===== config.mk =====
export PLATFORM = ihp-sg13g2
export DESIGN_NAME = hazard_ctrl_flat
export DESIGN_NICKNAME = d
export VERILOG_FILES = /design/src/rtl/hazard_ctrl_pkg.sv /design/src/rtl/hazard_ctrl_if.sv /design/src/rtl/hazard_ctrl_fwd_mux.sv /design/src/rtl/hazard_ctrl.sv /design/src/flat_wrapper.sv
export SDC_FILE = /design/constraint.sdc
export NUM_CORES = 1
export LEC_CHECK = 0
export ABC_AREA = 1
export BUFFER_PORTS_ARGS = -buffer_cell sg13g2_buf_2
export CORE_MARGIN = 20
export CORE_UTILIZATION = 35
export CTS_CLUSTER_DIAMETER = 80
export DETAILED_ROUTE_END_ITERATION = 8
export PLACE_DENSITY = 0.6
export SLEW_MARGIN = 40
export SYNTH_ARGS = -nofsm -noshare
export SYNTH_HDL_FRONTEND = slang
export SYNTH_SLANG_ARGS = --single-unit

===== constraint.sdc =====
create_clock -name clk -period 2.9 [get_ports clk]
set_input_delay 0.29 -clock clk [delete_from_list [all_inputs] [get_ports clk]]
set_output_delay 0.29 -clock clk [all_outputs]
set_load 0.005 [all_outputs]

===== src/rtl/hazard_ctrl_pkg.sv =====
// Shared types and constants for the hazard controller: writeback-select
// encodings, the shadow scoreboard entry, and the register-match helper.
package hazard_ctrl_pkg;

  localparam logic [1:0] WB_ALU  = 2'd0;
  localparam logic [1:0] WB_DRAM = 2'd1;
  localparam logic [1:0] WB_PC4  = 2'd2;
  localparam logic [1:0] WB_EXT  = 2'd3;

  typedef struct packed {
    logic       v;
    logic [4:0] wR;
    logic [1:0] wsel;
  } sb_entry_t;

  // x0 is hard-wired zero, so it can never be a real producer.
  function automatic logic sbMatch(input sb_entry_t s, input logic [4:0] r);
    return s.v && (s.wR == r) && (r != 5'd0);
  endfunction

endpackage


===== src/rtl/hazard_ctrl_if.sv =====
// ID-stage <-> hazard controller bundle. The master is the pipeline side
// that supplies decode/writeback information; the slave is hazard_ctrl.
interface hazard_ctrl_if #(parameter int CNT_W = 32);

  logic [4:0]       ID_rR1;
  logic [4:0]       ID_rR2;
  logic             ID_re1;
  logic             ID_re2;
  logic             ID_rf_we;
  logic [4:0]       ID_wR;
  logic [1:0]       ID_rf_wsel;
  logic [31:0]      ID_rD1;
  logic [31:0]      ID_rD2;
  logic [31:0]      EX_wd;
  logic [31:0]      MEM_wd;
  logic [31:0]      WB_wd;
  logic             EX_taken;
  logic             stall;
  logic             data_hazard;
  logic             control_hazard;
  logic [31:0]      fwd_rD1;
  logic [31:0]      fwd_rD2;
  logic [CNT_W-1:0] stall_cnt;
  logic [CNT_W-1:0] flush_cnt;

  modport master (
    output ID_rR1, ID_rR2, ID_re1, ID_re2, ID_rf_we, ID_wR, ID_rf_wsel,
           ID_rD1, ID_rD2, EX_wd, MEM_wd, WB_wd, EX_taken,
    input  stall, data_hazard, control_hazard, fwd_rD1, fwd_rD2,
           stall_cnt, flush_cnt
  );

  modport slave (
    input  ID_rR1, ID_rR2, ID_re1, ID_re2, ID_rf_we, ID_wR, ID_rf_wsel,
           ID_rD1, ID_rD2, EX_wd, MEM_wd, WB_wd, EX_taken,
    output stall, data_hazard, control_hazard, fwd_rD1, fwd_rD2,
           stall_cnt, flush_cnt
  );

endinterface


===== src/rtl/hazard_ctrl_fwd_mux.sv =====
// Per-operand forwarding select: the youngest in-flight producer wins,
// falling back to the register-file read data.
module hazard_fwd_mux (
  input  logic        hitEx_i,
  input  logic        hitMem_i,
  input  logic        hitWb_i,
  input  logic [31:0] exWd_i,
  input  logic [31:0] memWd_i,
  input  logic [31:0] wbWd_i,
  input  logic [31:0] rfD_i,
  output logic [31:0] fwd_o
);

  // Priority EX > MEM > WB > register file.
  always_comb begin
    fwd_o = rfD_i;
    if (hitEx_i)       fwd_o = exWd_i;
    else if (hitMem_i) fwd_o = memWd_i;
    else if (hitWb_i)  fwd_o = wbWd_i;
  end

endmodule


===== src/rtl/hazard_ctrl.sv =====
// Hazard controller beside the ID stage: shadow scoreboard of in-flight
// writebacks, load-use / no-forwarding stall detection, branch flush,
// operand forwarding and saturating stall/flush event counters.
module hazard_ctrl
  import hazard_ctrl_pkg::*;
#(
  parameter int FWD_EN = 1,
  parameter int CNT_W  = 32
) (
  input logic        clk,
  input logic        rst,
  hazard_ctrl_if.slave hz
);

  sb_entry_t        sbEx_q, sbMem_q, sbWb_q, sbEx_d;
  logic [CNT_W-1:0] stallCnt_q, stallCnt_d;
  logic [CNT_W-1:0] flushCnt_q, flushCnt_d;

  logic use1, use2;
  logic ex1, mem1, wb1, ex2, mem2, wb2;
  logic exLoad;
  logic dataRaw, dataHazard, controlHazard;
  logic hitEx1, hitMem1, hitWb1, hitEx2, hitMem2, hitWb2;

  assign use1   = hz.ID_re1 & (hz.ID_rR1 != 5'd0);
  assign use2   = hz.ID_re2 & (hz.ID_rR2 != 5'd0);
  assign ex1    = use1 & sbMatch(sbEx_q,  hz.ID_rR1);
  assign mem1   = use1 & sbMatch(sbMem_q, hz.ID_rR1);
  assign wb1    = use1 & sbMatch(sbWb_q,  hz.ID_rR1);
  assign ex2    = use2 & sbMatch(sbEx_q,  hz.ID_rR2);
  assign mem2   = use2 & sbMatch(sbMem_q, hz.ID_rR2);
  assign wb2    = use2 & sbMatch(sbWb_q,  hz.ID_rR2);
  assign exLoad = (sbEx_q.wsel == WB_DRAM);

  // Hazard detection and forwarding hits depend on whether bypass paths exist.
  always_comb begin
    dataRaw = 1'b0;
    hitEx1  = 1'b0;
    hitMem1 = 1'b0;
    hitWb1  = 1'b0;
    hitEx2  = 1'b0;
    hitMem2 = 1'b0;
    hitWb2  = 1'b0;
    if (FWD_EN != 0) begin
      dataRaw = (ex1 | ex2) & exLoad;
      hitEx1  = ex1 & ~exLoad;
      hitMem1 = mem1;
      hitWb1  = wb1;
      hitEx2  = ex2 & ~exLoad;
      hitMem2 = mem2;
      hitWb2  = wb2;
    end else begin
      dataRaw = ex1 | mem1 | wb1 | ex2 | mem2 | wb2;
    end
  end

  // A taken branch squashes the ID instruction, so no bubble/stall is needed.
  assign controlHazard     = hz.EX_taken;
  assign dataHazard        = dataRaw & ~controlHazard;
  assign hz.control_hazard = controlHazard;
  assign hz.data_hazard    = dataHazard;
  assign hz.stall          = dataHazard;

  // Entry entering EX is the ID instruction unless it is bubbled or flushed.
  always_comb begin
    sbEx_d = '0;
    if (!(dataHazard | controlHazard)) begin
      sbEx_d.v    = hz.ID_rf_we & (hz.ID_wR != 5'd0);
      sbEx_d.wR   = hz.ID_wR;
      sbEx_d.wsel = hz.ID_rf_wsel;
    end
  end

  // Saturating event counters: hold at all-ones instead of wrapping.
  always_comb begin
    stallCnt_d = stallCnt_q;
    flushCnt_d = flushCnt_q;
    if (dataHazard && (stallCnt_q != '1))
      stallCnt_d = stallCnt_q + CNT_W'(1);
    if (controlHazard && (flushCnt_q != '1))
      flushCnt_d = flushCnt_q + CNT_W'(1);
  end

  // Scoreboard shift mirroring the EX/MEM/WB pipeline registers, plus counters.
  always_ff @(posedge clk or posedge rst) begin
    if (rst) begin
      sbEx_q     <= '0;
      sbMem_q    <= '0;
      sbWb_q     <= '0;
      stallCnt_q <= '0;
      flushCnt_q <= '0;
    end else begin
      sbEx_q     <= sbEx_d;
      sbMem_q    <= sbEx_q;
      sbWb_q     <= sbMem_q;
      stallCnt_q <= stallCnt_d;
      flushCnt_q <= flushCnt_d;
    end
  end

  assign hz.stall_cnt = stallCnt_q;
  assign hz.flush_cnt = flushCnt_q;

  hazard_fwd_mux u_fwd1 (
    .hitEx_i  (hitEx1),
    .hitMem_i (hitMem1),
    .hitWb_i  (hitWb1),
    .exWd_i   (hz.EX_wd),
    .memWd_i  (hz.MEM_wd),
    .wbWd_i   (hz.WB_wd),
    .rfD_i    (hz.ID_rD1),
    .fwd_o    (hz.fwd_rD1)
  );

  hazard_fwd_mux u_fwd2 (
    .hitEx_i  (hitEx2),
    .hitMem_i (hitMem2),
    .hitWb_i  (hitWb2),
    .exWd_i   (hz.EX_wd),
    .memWd_i  (hz.MEM_wd),
    .wbWd_i   (hz.WB_wd),
    .rfD_i    (hz.ID_rD2),
    .fwd_o    (hz.fwd_rD2)
  );

endmodule

===== src/flat_wrapper.sv =====
// flat-port wrapper written by rule: the top's interface ports become plain ports
module hazard_ctrl_flat import hazard_ctrl_pkg::*;
#(
  parameter int FWD_EN = 1,
  parameter int CNT_W  = 32
)
  (clk, rst, hz_ID_rR1, hz_ID_rR2, hz_ID_re1, hz_ID_re2, hz_ID_rf_we, hz_ID_wR, hz_ID_rf_wsel, hz_ID_rD1, hz_ID_rD2, hz_EX_wd, hz_MEM_wd, hz_WB_wd, hz_EX_taken, hz_stall, hz_data_hazard, hz_control_hazard, hz_fwd_rD1, hz_fwd_rD2, hz_stall_cnt, hz_flush_cnt);
  hazard_ctrl_if #(.CNT_W(CNT_W)) hz_i ();
  input logic clk;
  input logic rst;
  input wire logic [$bits(hz_i.ID_rR1)-1:0] hz_ID_rR1;
  input wire logic [$bits(hz_i.ID_rR2)-1:0] hz_ID_rR2;
  input wire logic [$bits(hz_i.ID_re1)-1:0] hz_ID_re1;
  input wire logic [$bits(hz_i.ID_re2)-1:0] hz_ID_re2;
  input wire logic [$bits(hz_i.ID_rf_we)-1:0] hz_ID_rf_we;
  input wire logic [$bits(hz_i.ID_wR)-1:0] hz_ID_wR;
  input wire logic [$bits(hz_i.ID_rf_wsel)-1:0] hz_ID_rf_wsel;
  input wire logic [$bits(hz_i.ID_rD1)-1:0] hz_ID_rD1;
  input wire logic [$bits(hz_i.ID_rD2)-1:0] hz_ID_rD2;
  input wire logic [$bits(hz_i.EX_wd)-1:0] hz_EX_wd;
  input wire logic [$bits(hz_i.MEM_wd)-1:0] hz_MEM_wd;
  input wire logic [$bits(hz_i.WB_wd)-1:0] hz_WB_wd;
  input wire logic [$bits(hz_i.EX_taken)-1:0] hz_EX_taken;
  output wire logic [$bits(hz_i.stall)-1:0] hz_stall;
  output wire logic [$bits(hz_i.data_hazard)-1:0] hz_data_hazard;
  output wire logic [$bits(hz_i.control_hazard)-1:0] hz_control_hazard;
  output wire logic [$bits(hz_i.fwd_rD1)-1:0] hz_fwd_rD1;
  output wire logic [$bits(hz_i.fwd_rD2)-1:0] hz_fwd_rD2;
  output wire logic [$bits(hz_i.stall_cnt)-1:0] hz_stall_cnt;
  output wire logic [$bits(hz_i.flush_cnt)-1:0] hz_flush_cnt;
  assign hz_i.ID_rR1 = hz_ID_rR1;
  assign hz_i.ID_rR2 = hz_ID_rR2;
  assign hz_i.ID_re1 = hz_ID_re1;
  assign hz_i.ID_re2 = hz_ID_re2;
  assign hz_i.ID_rf_we = hz_ID_rf_we;
  assign hz_i.ID_wR = hz_ID_wR;
  assign hz_i.ID_rf_wsel = hz_ID_rf_wsel;
  assign hz_i.ID_rD1 = hz_ID_rD1;
  assign hz_i.ID_rD2 = hz_ID_rD2;
  assign hz_i.EX_wd = hz_EX_wd;
  assign hz_i.MEM_wd = hz_MEM_wd;
  assign hz_i.WB_wd = hz_WB_wd;
  assign hz_i.EX_taken = hz_EX_taken;
  assign hz_stall = hz_i.stall;
  assign hz_data_hazard = hz_i.data_hazard;
  assign hz_control_hazard = hz_i.control_hazard;
  assign hz_fwd_rD1 = hz_i.fwd_rD1;
  assign hz_fwd_rD2 = hz_i.fwd_rD2;
  assign hz_stall_cnt = hz_i.stall_cnt;
  assign hz_flush_cnt = hz_i.flush_cnt;
  hazard_ctrl #(.FWD_EN(FWD_EN), .CNT_W(CNT_W)) u_core (.clk(clk), .rst(rst), .hz(hz_i));
endmodule

Word level (Yosys, flattened, before mapping)
Index checks and enable logic that the tools add are counted.
{"block": "word_totals", "regBits": 84, "output_inout_bits": 131, "romBits": 0, "wordCells": 61, "memories": 0, "latch_bits": 0, "mem_bits_rw": 0}
{"block": "classes", "div": 0, "n_shift": 0, "n_eq_ne": 9, "n_mux": 7, "addsub": 2, "bitwise_logic": 17, "n_mul": 0, "reduce_logical": 17, "order_cmp": 0}
{"cell": "$mux 32", "count": 6}
{"cell": "$add 32x1->32 const B", "count": 2}
{"cell": "$ne 32x32->1 const B", "count": 2}
{"cell": "$eq 5x5->1", "count": 6}
{"cell": "$reduce_bool 5->1", "count": 3}
{"cell": "$logic_and 1x1->1", "count": 14}
{"cell": "$and 1x1->1", "count": 13}
{"cell": "$mux 8", "count": 1}
{"cell": "$eq 2x1->1 const B", "count": 1}
{"cell": "$not 1->1", "count": 2}
{"cell": "$or 1x1->1", "count": 2}

Depth between registers and ports, before layout
Gate-level depths: netlist of the first run.
{"block": "depth", "ltp_word": 9, "depth_mapped": 21, "depth_no_buf": 20}

Cells and area by module
From an unflattened synthesis of the first run, not the netlist that was laid out.
{"block": "hier_totals", "hier_cells": 1029, "area_unflattened_um2": 13109.0}
{"mod": "hazard_ctrl", "area_each_um2": 7919.9, "cells_per_inst": 471, "n_inst": 1, "seq_area_each_um2": 4115.1}
{"mod": "hazard_fwd_mux", "area_each_um2": 2594.6, "cells_per_inst": 279, "n_inst": 2, "seq_area_each_um2": 0.0}

Least setup slack after synthesis of the first run
OpenSTA, ideal clock, no wires.
{"block": "synth_path", "kind": "reg-to-reg", "start": "register u_core.flushCnt_q[1], in the netlist u_core.hz.flush_cnt[1]", "end": "register u_core.flushCnt_q[0], in the netlist u_core.hz.flush_cnt[0]", "synth_period_minus_slack_ns": 2.582, "path_stages_with_launch": 21, "t_arrival_ns": 2.457, "path_slack_ns": 0.318, "required_ns": 2.775, "setup_ns": 0.125, "cell_sequence": "dfrbpq_1 nand2_2 nor3_2 nand4_1 nor3_2 nand4_1 buf_4 nor3_2 nand4_1 buf_4 nor3_2 nand3_1 nor3_2 nand3_1 buf_4 nor3_2 nand2_2 nand2_2 buf_16 buf_16 xnor2_1"}
{"block": "synth_between", "elab_chain_cells": 2}
{"item": "from (decl)", "line": "hazard_ctrl.sv:17", "text": "logic [CNT_W-1:0] flushCnt_q, flushCnt_d;"}
{"item": "from (signal assigned)", "line": "hazard_ctrl.sv:97", "text": "flushCnt_q <= flushCnt_d;"}
{"item": "$ne 32x32->1", "line": "hazard_ctrl.sv:80", "text": "if (controlHazard && (flushCnt_q != '1))"}
{"item": "$logic_and 1x1->1", "line": "hazard_ctrl.sv:80"}
Every way passes these cells.
A chain may end at the register's enable or synchronous reset.

Final worst setup path of the first run
{"block": "layout_path", "start": "register u_core.stallCnt_q[0], in the netlist u_core.hz.stall_cnt[0]", "end": "register u_core.stallCnt_q[13], in the netlist u_core.hz.stall_cnt[13]"}
{"block": "layout_between", "elab_chain_cells": 2}
{"item": "from (decl)", "line": "hazard_ctrl.sv:16", "text": "logic [CNT_W-1:0] stallCnt_q, stallCnt_d;"}
{"item": "from (signal assigned)", "line": "hazard_ctrl.sv:96", "text": "stallCnt_q <= stallCnt_d;"}
{"item": "branches (longest 2 deep; another with $add 32x1->32)"}
Parallel ways; which one is timed is not known.

==> results of run 1 <==
[cell type report]
class                      instances  area (um2)
clock buffer                      17         749
clock inverter                    12        65.3
fill                            2044       16800
inverter                         116         633
multi-input combinational        666        6240
sequential                        84        4120
timing repair buffer             419        3640
[critical path: stages, from the launching register on]
cell	delay (ps)
dfrbpq_1	230
nand3_1	100
nor2b_1	110
nand2_1	100
nor2b_2	70
nand2_1	90
nor3_1	140
nand2_1	100
nor2b_2	80
nand2b_1	110
nor3_2	110
nand2_1	110
nor4_2	120
nand3_1	160
nor3_2	120
nand4_1	200
nor2_1	110
nor2b_2	90
buf_2	130
buf_1	90
o21ai_1	70
[kinds of logic after synthesis]
group / after synthesis / synth area share (%)
AO/OA/AOI/OAI: 253 / 20.3
XOR/XNOR: 70 / 8.76
flip-flops: 84 / 35.5
AND/OR/NAND/NOR: 343 / 24.4
buffers and inverters: 174 / 11.0
[layer usage]
layer	share of wire, %	track usage, %
Metal3	50	15.1
Metal2	48	19.6
Metal4	1.9	0
Metal5	0	0
[cell usage in the layout (no fill, tap or decap)]
master	count
a221oi_1	1
inv_1	127
nor3_1	12
nand2b_1	17
nor2_1	79
a22oi_1	33
nor4_1	6
nand2_1	151
buf_2	326
xor2_1	15
a21oi_1	109
nor2b_1	13
nand3_1	12
nand3b_1	1
o21ai_1	110
nor4_2	1
nor3_2	9
buf_16	16
buf_4	1
buf_8	1
nor2b_2	3
inv_2	1
nand2_2	26
and2_1	2
xnor2_1	55
dfrbpq_1	84
buf_1	92
nand4_1	11
[where the power goes]
group          total, uW  internal [uW]  switching, uW
logic                379            193            185
registers           1660           1620           38.0
clock network       1200            837            366
total               3240           2650            589
[flip-flops by register name, summed over array words and instances, names as in the netlist]
signal	count
u_core.hz.stall_cnt	32
u_core.sbMem_q	6
u_core.sbEx_q	8
u_core.hz.flush_cnt	32
u_core.sbWb_q	6
[per-stage QoR]
step                      hold WS [ps]  instance area [um2]  instances  total power, uW
after floorplan                    204                11600        924             1850
after global placement             210                14500       1279             2050
after detailed placement           213                14500       1279             2050
after CTS                          128                15400       1308             3270
after global routing               126                15400       1314             3360
final                              152                15400       1314             3240
[worst max path at each step]
stage                                           to  slack, ps  depth (start not counted)
2_1_floorplan   u_core.hz.flush_cnt[0]$_DFFE_PP0P_        320                         20
6_report       u_core.hz.stall_cnt[13]$_DFFE_PP0P_        320                         20
3_5_place_dp   u_core.hz.stall_cnt[13]$_DFFE_PP0P_        120                         20
3_3_place_gp   u_core.hz.stall_cnt[13]$_DFFE_PP0P_        140                         21
4_1_cts        u_core.hz.stall_cnt[13]$_DFFE_PP0P_         60                         20
5_1_grt         u_core.hz.flush_cnt[1]$_DFFE_PP0P_         10                         18
[timing repair]
action / 4_1_cts / 5_1_grt
resized for setup: 0 / 8
hold buffers: 0 / 0
setup buffers: 0 / 6
endpoints found under the setup margin: 0 / 33
==> impl_metrics.toml, run 1 <==
[synth]
synth_area_leaders = "dfrbpq_1, nand2_1, o21ai_1"
synth.largest_area_cell = "dfrbpq_1"
ys.flop_type = "dfrbpq_1"
synth-seq-area-share_pct = 35.5
synth.distinct_cells = 27
syn_area_per_cell_um2 = 12.6
syn-num-nets = 1107
ys_ff_latch = 84
synth_top_area_share_pct = 35.5
ys_warn_count = 1
ys_top_cells_by_count = "nand2_1, inv_1, o21ai_1, a21oi_1, dfrbpq_1"
synth_cells = 924
syn_area_um2 = 11600
yosysMostFrequentCell = "nand2_1"

[placement]
preCtsSetupSlack_ps = 123
hpwl_um = 28300
gp_congestion = 0.572
port_buffers = 313

[timing]
timing.final.crit_period_ps = 2580
fin_skew_ps = 6.19
grt_setup_unrepaired = "false"
period_share_pct = 89.1
fmax_mhz = 387
finalSetupTns_ps = 0
setup_violations = 0
finalHoldViolCount = 0
timing.final.ws_setup_ps = 316
drv_slew = 0
worst_slew_pin_slew_ps = 647
max_slew_margin_pct = 74.2
fanout_violations = 1

[floorplanning]
die_h_um = 222
die_area_um2 = 49300
io_pins = 314
start_util_pct = 36.0
fp.coreArea_um2 = 32200
taps = 0
rows = 47
die_w_um = 222

[grt]
grt_pass1_wl_um = 48500
grt_usage_pct = 8.58
antenna_found_initial = 0
grt_max_degree = 17
grt_pass1_vias = 7251
grt.overflow.total = 0

[critical_path]
critPathMaxFanout = 8
timing.setup.critical_path_class = "reg2reg"
critPathLaunch = "u_core.hz.stall_cnt[0]$_DFFE_PP0P_"
r2r_cells = 20
cp.arrival_ps = 2750
worstReg2RegStart = "u_core.hz.stall_cnt[0]$_DFFE_PP0P_"
cp-end-kind = "register"
worstPathRequired_ps = 3070
worstSetupStartpointType = "register"
reg2reg_to = "u_core.hz.stall_cnt[13]$_DFFE_PP0P_"
r2r_slack_ps = 320

[drt]
metal2Wirelength_um = 16000
metal4_length_um = 631
antenna_left = 0
vias = 7030
wl_per_cell_um = 25.2
vias_per_cell = 5.35
routed_wl_um = 33100
dr_wl_metal3_um = 16500
drc = 0
drtIter0Drc = 334
first_pass_iters = 4

[min_path]
holdPathEnd = "u_core.sbEx_q[0]$_DFF_PP0_"
hold_path_depth = 2
min_from = "hz_ID_rf_wsel[0]"
holdCritPathClass = "in2reg"

[clock_network]
clk_latency_ps = 290
cts_root_buf = "buf_8"
cts_max_level = 4
cts_tree = "done"
numCtsBuffers = 17
clock-sinks = 84
clkTransAtPathRegs_ps = 30
cts_max_path_buffers = 2

[finish]
diodes = 0
final_util_pct = 47.9
nets = 1487
drive_gt1_share_pct = 29.2
area.growth.synth_to_final_pct = 33.1

[power_and_ir_drop]
peakVddDrop_v = 0.00377
p_leak_uw = 1.12
powerDensity_nw_per_um2 = 210

[outcome]
outcome = "complete, but fails checks"
violations = "max-fanout violations"

[flow_run]
cap_violations = 0
(Power assumes the default switching activity.)
==> run 2: changes to the inputs <==
==> constraint.sdc (replaced) <==
create_clock -name clk -period 2.9 [get_ports clk]
set_input_delay 0 -clock clk [delete_from_list [all_inputs] [get_ports clk]]
set_output_delay 0 -clock clk [all_outputs]
set_load 0.005 [all_outputs]
==> impl_metrics.toml, run 2 (synthesis results as in run 1) <==
[drt]
vias = 6995
antenna_left = 0
drc = 0
wl_per_cell_um = 25.1
vias_per_cell = 5.28
first_pass_iters = 4
routed_wl_um = 33200
drtIter0Drc = 306

[finish]
area.growth.synth_to_final_pct = 34.7
diodes = 0
final_cell_mix = "buf_2, nand2_1, inv_1, o21ai_1, a21oi_1"
nets = 1497
final_common_cell = "buf_2"
drive_gt1_share_pct = 28.9
final_util_pct = 48.5

[critical_path]
worstPathRequired_ps = 3060
cp.arrival_ps = 2750
cp-end-kind = "register"
critPathMaxFanout = 8
timing.setup.critical_path_class = "reg2reg"
worstSetupStartpointType = "register"

[power_and_ir_drop]
switching_share_pct = 18.2
p_seq_share_pct = 51.0
intPower_uw = 2660
pwr-share-clk_pct = 37.1
peakVddDrop_v = 0.00250
power_switching_uw = 591
powerDensity_nw_per_um2 = 208
p_comb_share_pct = 11.9
p_leak_uw = 1.11
power_uw = 3250

[placement]
hpwl_um = 28400
preCtsSetupSlack_ps = 55.6
gp_congestion = 0.561
port_buffers = 313

[timing]
worst_slew_pin_slew_ps = 467
fanout_violations = 1
whs_ps = 32.9
setup_violations = 0
finalHoldViolCount = 0
timing.final.crit_period_ps = 2590
timing.final.ws_setup_ps = 311
fin_skew_ps = 3.79
period_share_pct = 89.3
finalSetupTns_ps = 0
max_slew_margin_pct = 81.4
drv_slew = 0
fmax_mhz = 386

[grt]
grt.overflow.total = 0
grt_usage_pct = 8.59
antenna_found_initial = 0
grt_pass1_wl_um = 49000
grt_pass1_vias = 7396
grt_max_degree = 17

[clock_network]
cts_max_level = 4
cts_root_buf = "buf_8"
numCtsBuffers = 17
clkTransAtPathRegs_ps = 30
cts_tree = "done"
clock-sinks = 84
cts_max_path_buffers = 2
clk_latency_ps = 290

[floorplanning]
rows = 47
die_area_um2 = 49300
io_pins = 314
taps = 0
die_w_um = 222
die_h_um = 222
start_util_pct = 36.0
fp.coreArea_um2 = 32200

[outcome]
violations = "max-fanout violations"
outcome = "complete, but fails checks"

[flow_run]
cap_violations = 0

[min_path]
holdCritPathClass = "in2async"
[run 2: power by group through the flow]
stage	Sequential (uW)	Combinational (uW)	Clock, uW
floorplan	1670	184	0
global placement	1670	377	0
detailed placement	1670	378	0
CTS	1660	389	1230
global route	1660	429	1270
finish	1660	387	1200
[run 2: worst paths after layout]
kind	start	to	slack, ps	cells past startpoint
max in group asynchronous	rst	u_core.sbMem_q[5]$_DFF_PP0_	2050	6
max reg2reg	u_core.hz.stall_cnt[0]$_DFFE_PP0P_	u_core.hz.stall_cnt[15]$_DFFE_PP0P_	310	20
min in group clk	u_core.sbMem_q[7]$_DFF_PP0_	u_core.sbWb_q[7]$_DFF_PP0_	220	0
min reg2reg	u_core.sbMem_q[7]$_DFF_PP0_	u_core.sbWb_q[7]$_DFF_PP0_	220	0
max	u_core.hz.stall_cnt[0]$_DFFE_PP0P_	u_core.hz.stall_cnt[15]$_DFFE_PP0P_	310	20
min	rst	u_core.hz.stall_cnt[1]$_DFFE_PP0P_	30	2
[run 2: repair_timing]
action                                 in CTS  in global routing
setup endpoints to repair                   0                 38
endpoints found under the hold margin       9                  0
gates resized for setup                     0                 10
hold buffers                               10                  0
setup buffers                               0                 12
[run 2: cell type report]
cell class | count | area, um2
clock inverter | 12 | 65.3
multi-input combinational | 666 | 6250
clock buffer | 17 | 749
inverter | 116 | 633
sequential | 84 | 4120
fill | 2044 | 16600
timing repair buffer | 429 | 3810
[run 2: worst max-delay path: stages, from the launching register on]
cell and delay, ps:
dfrbpq_1 240, nand3_1 110, nor2b_1 130, nand2_1 110, nor2b_2 70, nand2_1 110
nor3_2 100, nand2_1 90, nor2b_2 80, nand2b_1 100, nor3_2 120, nand2_1 120
nor4_2 140, nand3_1 150, nor3_2 130, nand4_1 150, buf_1 110, o21ai_1 150
buf_4 170, nand2_1 60, o21ai_1 40
[run 2: metal layers]
metal / global-route usage (%) / routed length, um / vias to the layer above
Metal1: - / - / 3850
Metal2: 19.6 / 16200 / 3043
Metal3: 15.2 / 16500 / 102
Metal4: 0 / 629 / 0
Metal5: 0 / 0 / -
[run 2: stage by stage]
| step | cell area, um2 | std cells |
|---|---|---|
| after global placement | 14500 | 1273 |
| after floorplan | 11600 | 924 |
| after CTS | 15500 | 1312 |
| after global routing | 15600 | 1324 |
| after detailed placement | 14500 | 1273 |
| final | 15600 | 1324 |
==> run 3: changes to the inputs <==
ABC_AREA = not set   (was 1)
PLACE_DENSITY = 0.59   (was 0.6)
==> impl_metrics.toml, run 3 <==
[drt]
antenna_left = 0
wl_per_cell_um = 31.0
drc = 0
vias = 7237
routed_wl_um = 36600
drtIter0Drc = 422
first_pass_iters = 5
vias_per_cell = 6.13

[timing]
worst_slew_pin_slew_ps = 622
timing.final.crit_period_ps = 2030
timing.final.ws_setup_ps = 875
fmax_mhz = 494
grt_setup_unrepaired = "false"
period_share_pct = 69.8
drv_slew = 0
finalSetupTns_ps = 0
setup_violations = 0
fanout_violations = 1
max_slew_margin_pct = 75.2
finalHoldViolCount = 0
fin_skew_ps = 6.74

[clock_network]
post_cts_resized = 0
clock-sinks = 84
clk_latency_ps = 300
numCtsBuffers = 17
cts_max_level = 4
cts_max_path_buffers = 2
cts_root_buf = "buf_8"
cts_tree = "done"
clkTransAtPathRegs_ps = 30

[min_path]
min_from = "hz_EX_taken"
holdCritPathClass = "in2reg"

[floorplanning]
die_area_um2 = 49800
io_pins = 314
fp.coreArea_um2 = 32500
die_h_um = 223
taps = 0
die_w_um = 223
start_util_pct = 36.2
rows = 47

[grt]
antenna_found_initial = 0
grt.overflow.total = 0
grt_usage_pct = 9.49
grt_pass1_wl_um = 54500
grt_pass1_vias = 7495
grt_max_degree = 17

[critical_path]
timing.setup.critical_path_class = "reg2out"
critPathMaxFanout = 8
cp-end-kind = "primary output"
worstSetupStartpointType = "register"
worstPathRequired_ps = 2900
worstReg2RegStart = "u_core.hz.flush_cnt[0]$_DFFE_PP0P_"
critPathLaunch = "u_core.sbWb_q[7]$_DFF_PP0_"
cp.arrival_ps = 2030

[power_and_ir_drop]
p_leak_uw = 1.16
powerDensity_nw_per_um2 = 216
peakVddDrop_v = 0.00291

[finish]
drive_gt1_share_pct = 30.6
final_cell_mix = "buf_2, o21ai_1, nand2_1, nor2_1, dfrbpq_1"
nets = 1354
regArea_um2 = 4120
area.growth.synth_to_final_pct = 30.5
fill_cells = 1999
final_common_cell = "buf_2"
diodes = 0
multi_input_area_um2 = 6640

[synth]
synth_area_leaders = "dfrbpq_1, o21ai_1, a221oi_1"
syn_area_um2 = 11800
syn_area_per_cell_um2 = 14.2
ys_top_cells_by_count = "o21ai_1, nand2_1, nor2_1, dfrbpq_1, a221oi_1"
ys_ff_latch = 84
synth_top_area_share_pct = 35.0
ys_warn_count = 1
synth.distinct_cells = 33
ys.flop_type = "dfrbpq_1"
synth_cells = 830
synth.largest_area_cell = "dfrbpq_1"
syn-num-nets = 1013
synth-seq-area-share_pct = 35.0
yosysMostFrequentCell = "o21ai_1"

[placement]
hpwl_um = 30900
preCtsSetupSlack_ps = 1210
port_buffers = 313
gp_congestion = 0.638

[flow_run]
cap_violations = 0

[outcome]
violations = "max-fanout violations"
outcome = "complete, but fails checks"
-- run 3: critical path, stage by stage, from the launching register on --
cell      delay, ps
dfrbpq_1        250
buf_1           190
nor2b_1         140
nand3_1         310
buf_1           210
buf_1           180
a221oi_1        240
o21ai_1         110
buf_2           100
-- run 3: area by class of cell --
class	instances	share of cell area, %
Clock buffer	17	4.89
Clock inverter	12	0.426
Inverter	27	0.959
Multi-Input combinational cell	634	43.3
Sequential cell	84	26.8
Timing Repair Buffer	407	23.6
-- run 3: what timing repair did --
item | CTS | global route
hold endpoints to repair | 10 | 0
setup buffers | 0 | 0
setup endpoints to repair | 0 | 0
hold buffers | 9 | 0
-- run 3: through the flow --
step / area [um2] / util, % / power (uW) / hold slack, ps / std cells
after detailed placement: 14400 / 44.2 / 2090 / 180 / 1143
after global placement: 14400 / 44.2 / 2090 / 182 / 1143
after floorplan: 11800 / - / 1860 / 53.5 / 830
after global routing: 15300 / 47.2 / 3420 / 107 / 1181
final: 15300 / 47.2 / 3310 / 94.1 / 1181
after CTS: 15300 / 47.2 / 3330 / 84.0 / 1181
-- run 3: cell families (layout without fill, tap and decap cells) --
logic type | after synthesis | count (layout) | synth area share [%]
simple gates | 341 | 341 | 26.7
compound gates | 209 | 209 | 19.3
xor+xnor | 80 | 80 | 9.88
mux | 4 | 4 | 0.618
flops | 84 | 84 | 35.0
buf+inv | 112 | 463 | 8.49
-- run 3: power by group --
part	internal (uW)	total (uW)	switching, uW
clock	837	1220	381
sequential	1630	1680	42.1
combinational	206	412	207
-- run 3: routing by layer --
layer   track usage [%]  routed length (um)  up-vias
Metal5                0                   0        -
Metal1                -                   -     3705
Metal3             16.4               17800      158
Metal2             22.0               17800     3374
Metal4            0.122                 978        0
-- run 3: path summary, 6_finish.rpt --
kind / end / slack [ps] / cells after the start
setup / recovery: hz_fwd_rD1[23] / 870 / 8
hold / removal: u_core.sbEx_q[1]$_DFF_PP0_ / 90 / 4
setup reg to reg: u_core.hz.flush_cnt[23]$_DFFE_PP0P_ / 1230 / 6
hold reg to reg: u_core.sbWb_q[3]$_DFF_PP0_ / 230 / 0
max in group asynchronous: u_core.hz.stall_cnt[20]$_DFFE_PP0P_ / 1750 / 6
min in group asynchronous: u_core.hz.flush_cnt[31]$_DFFE_PP0P_ / 370 / 3
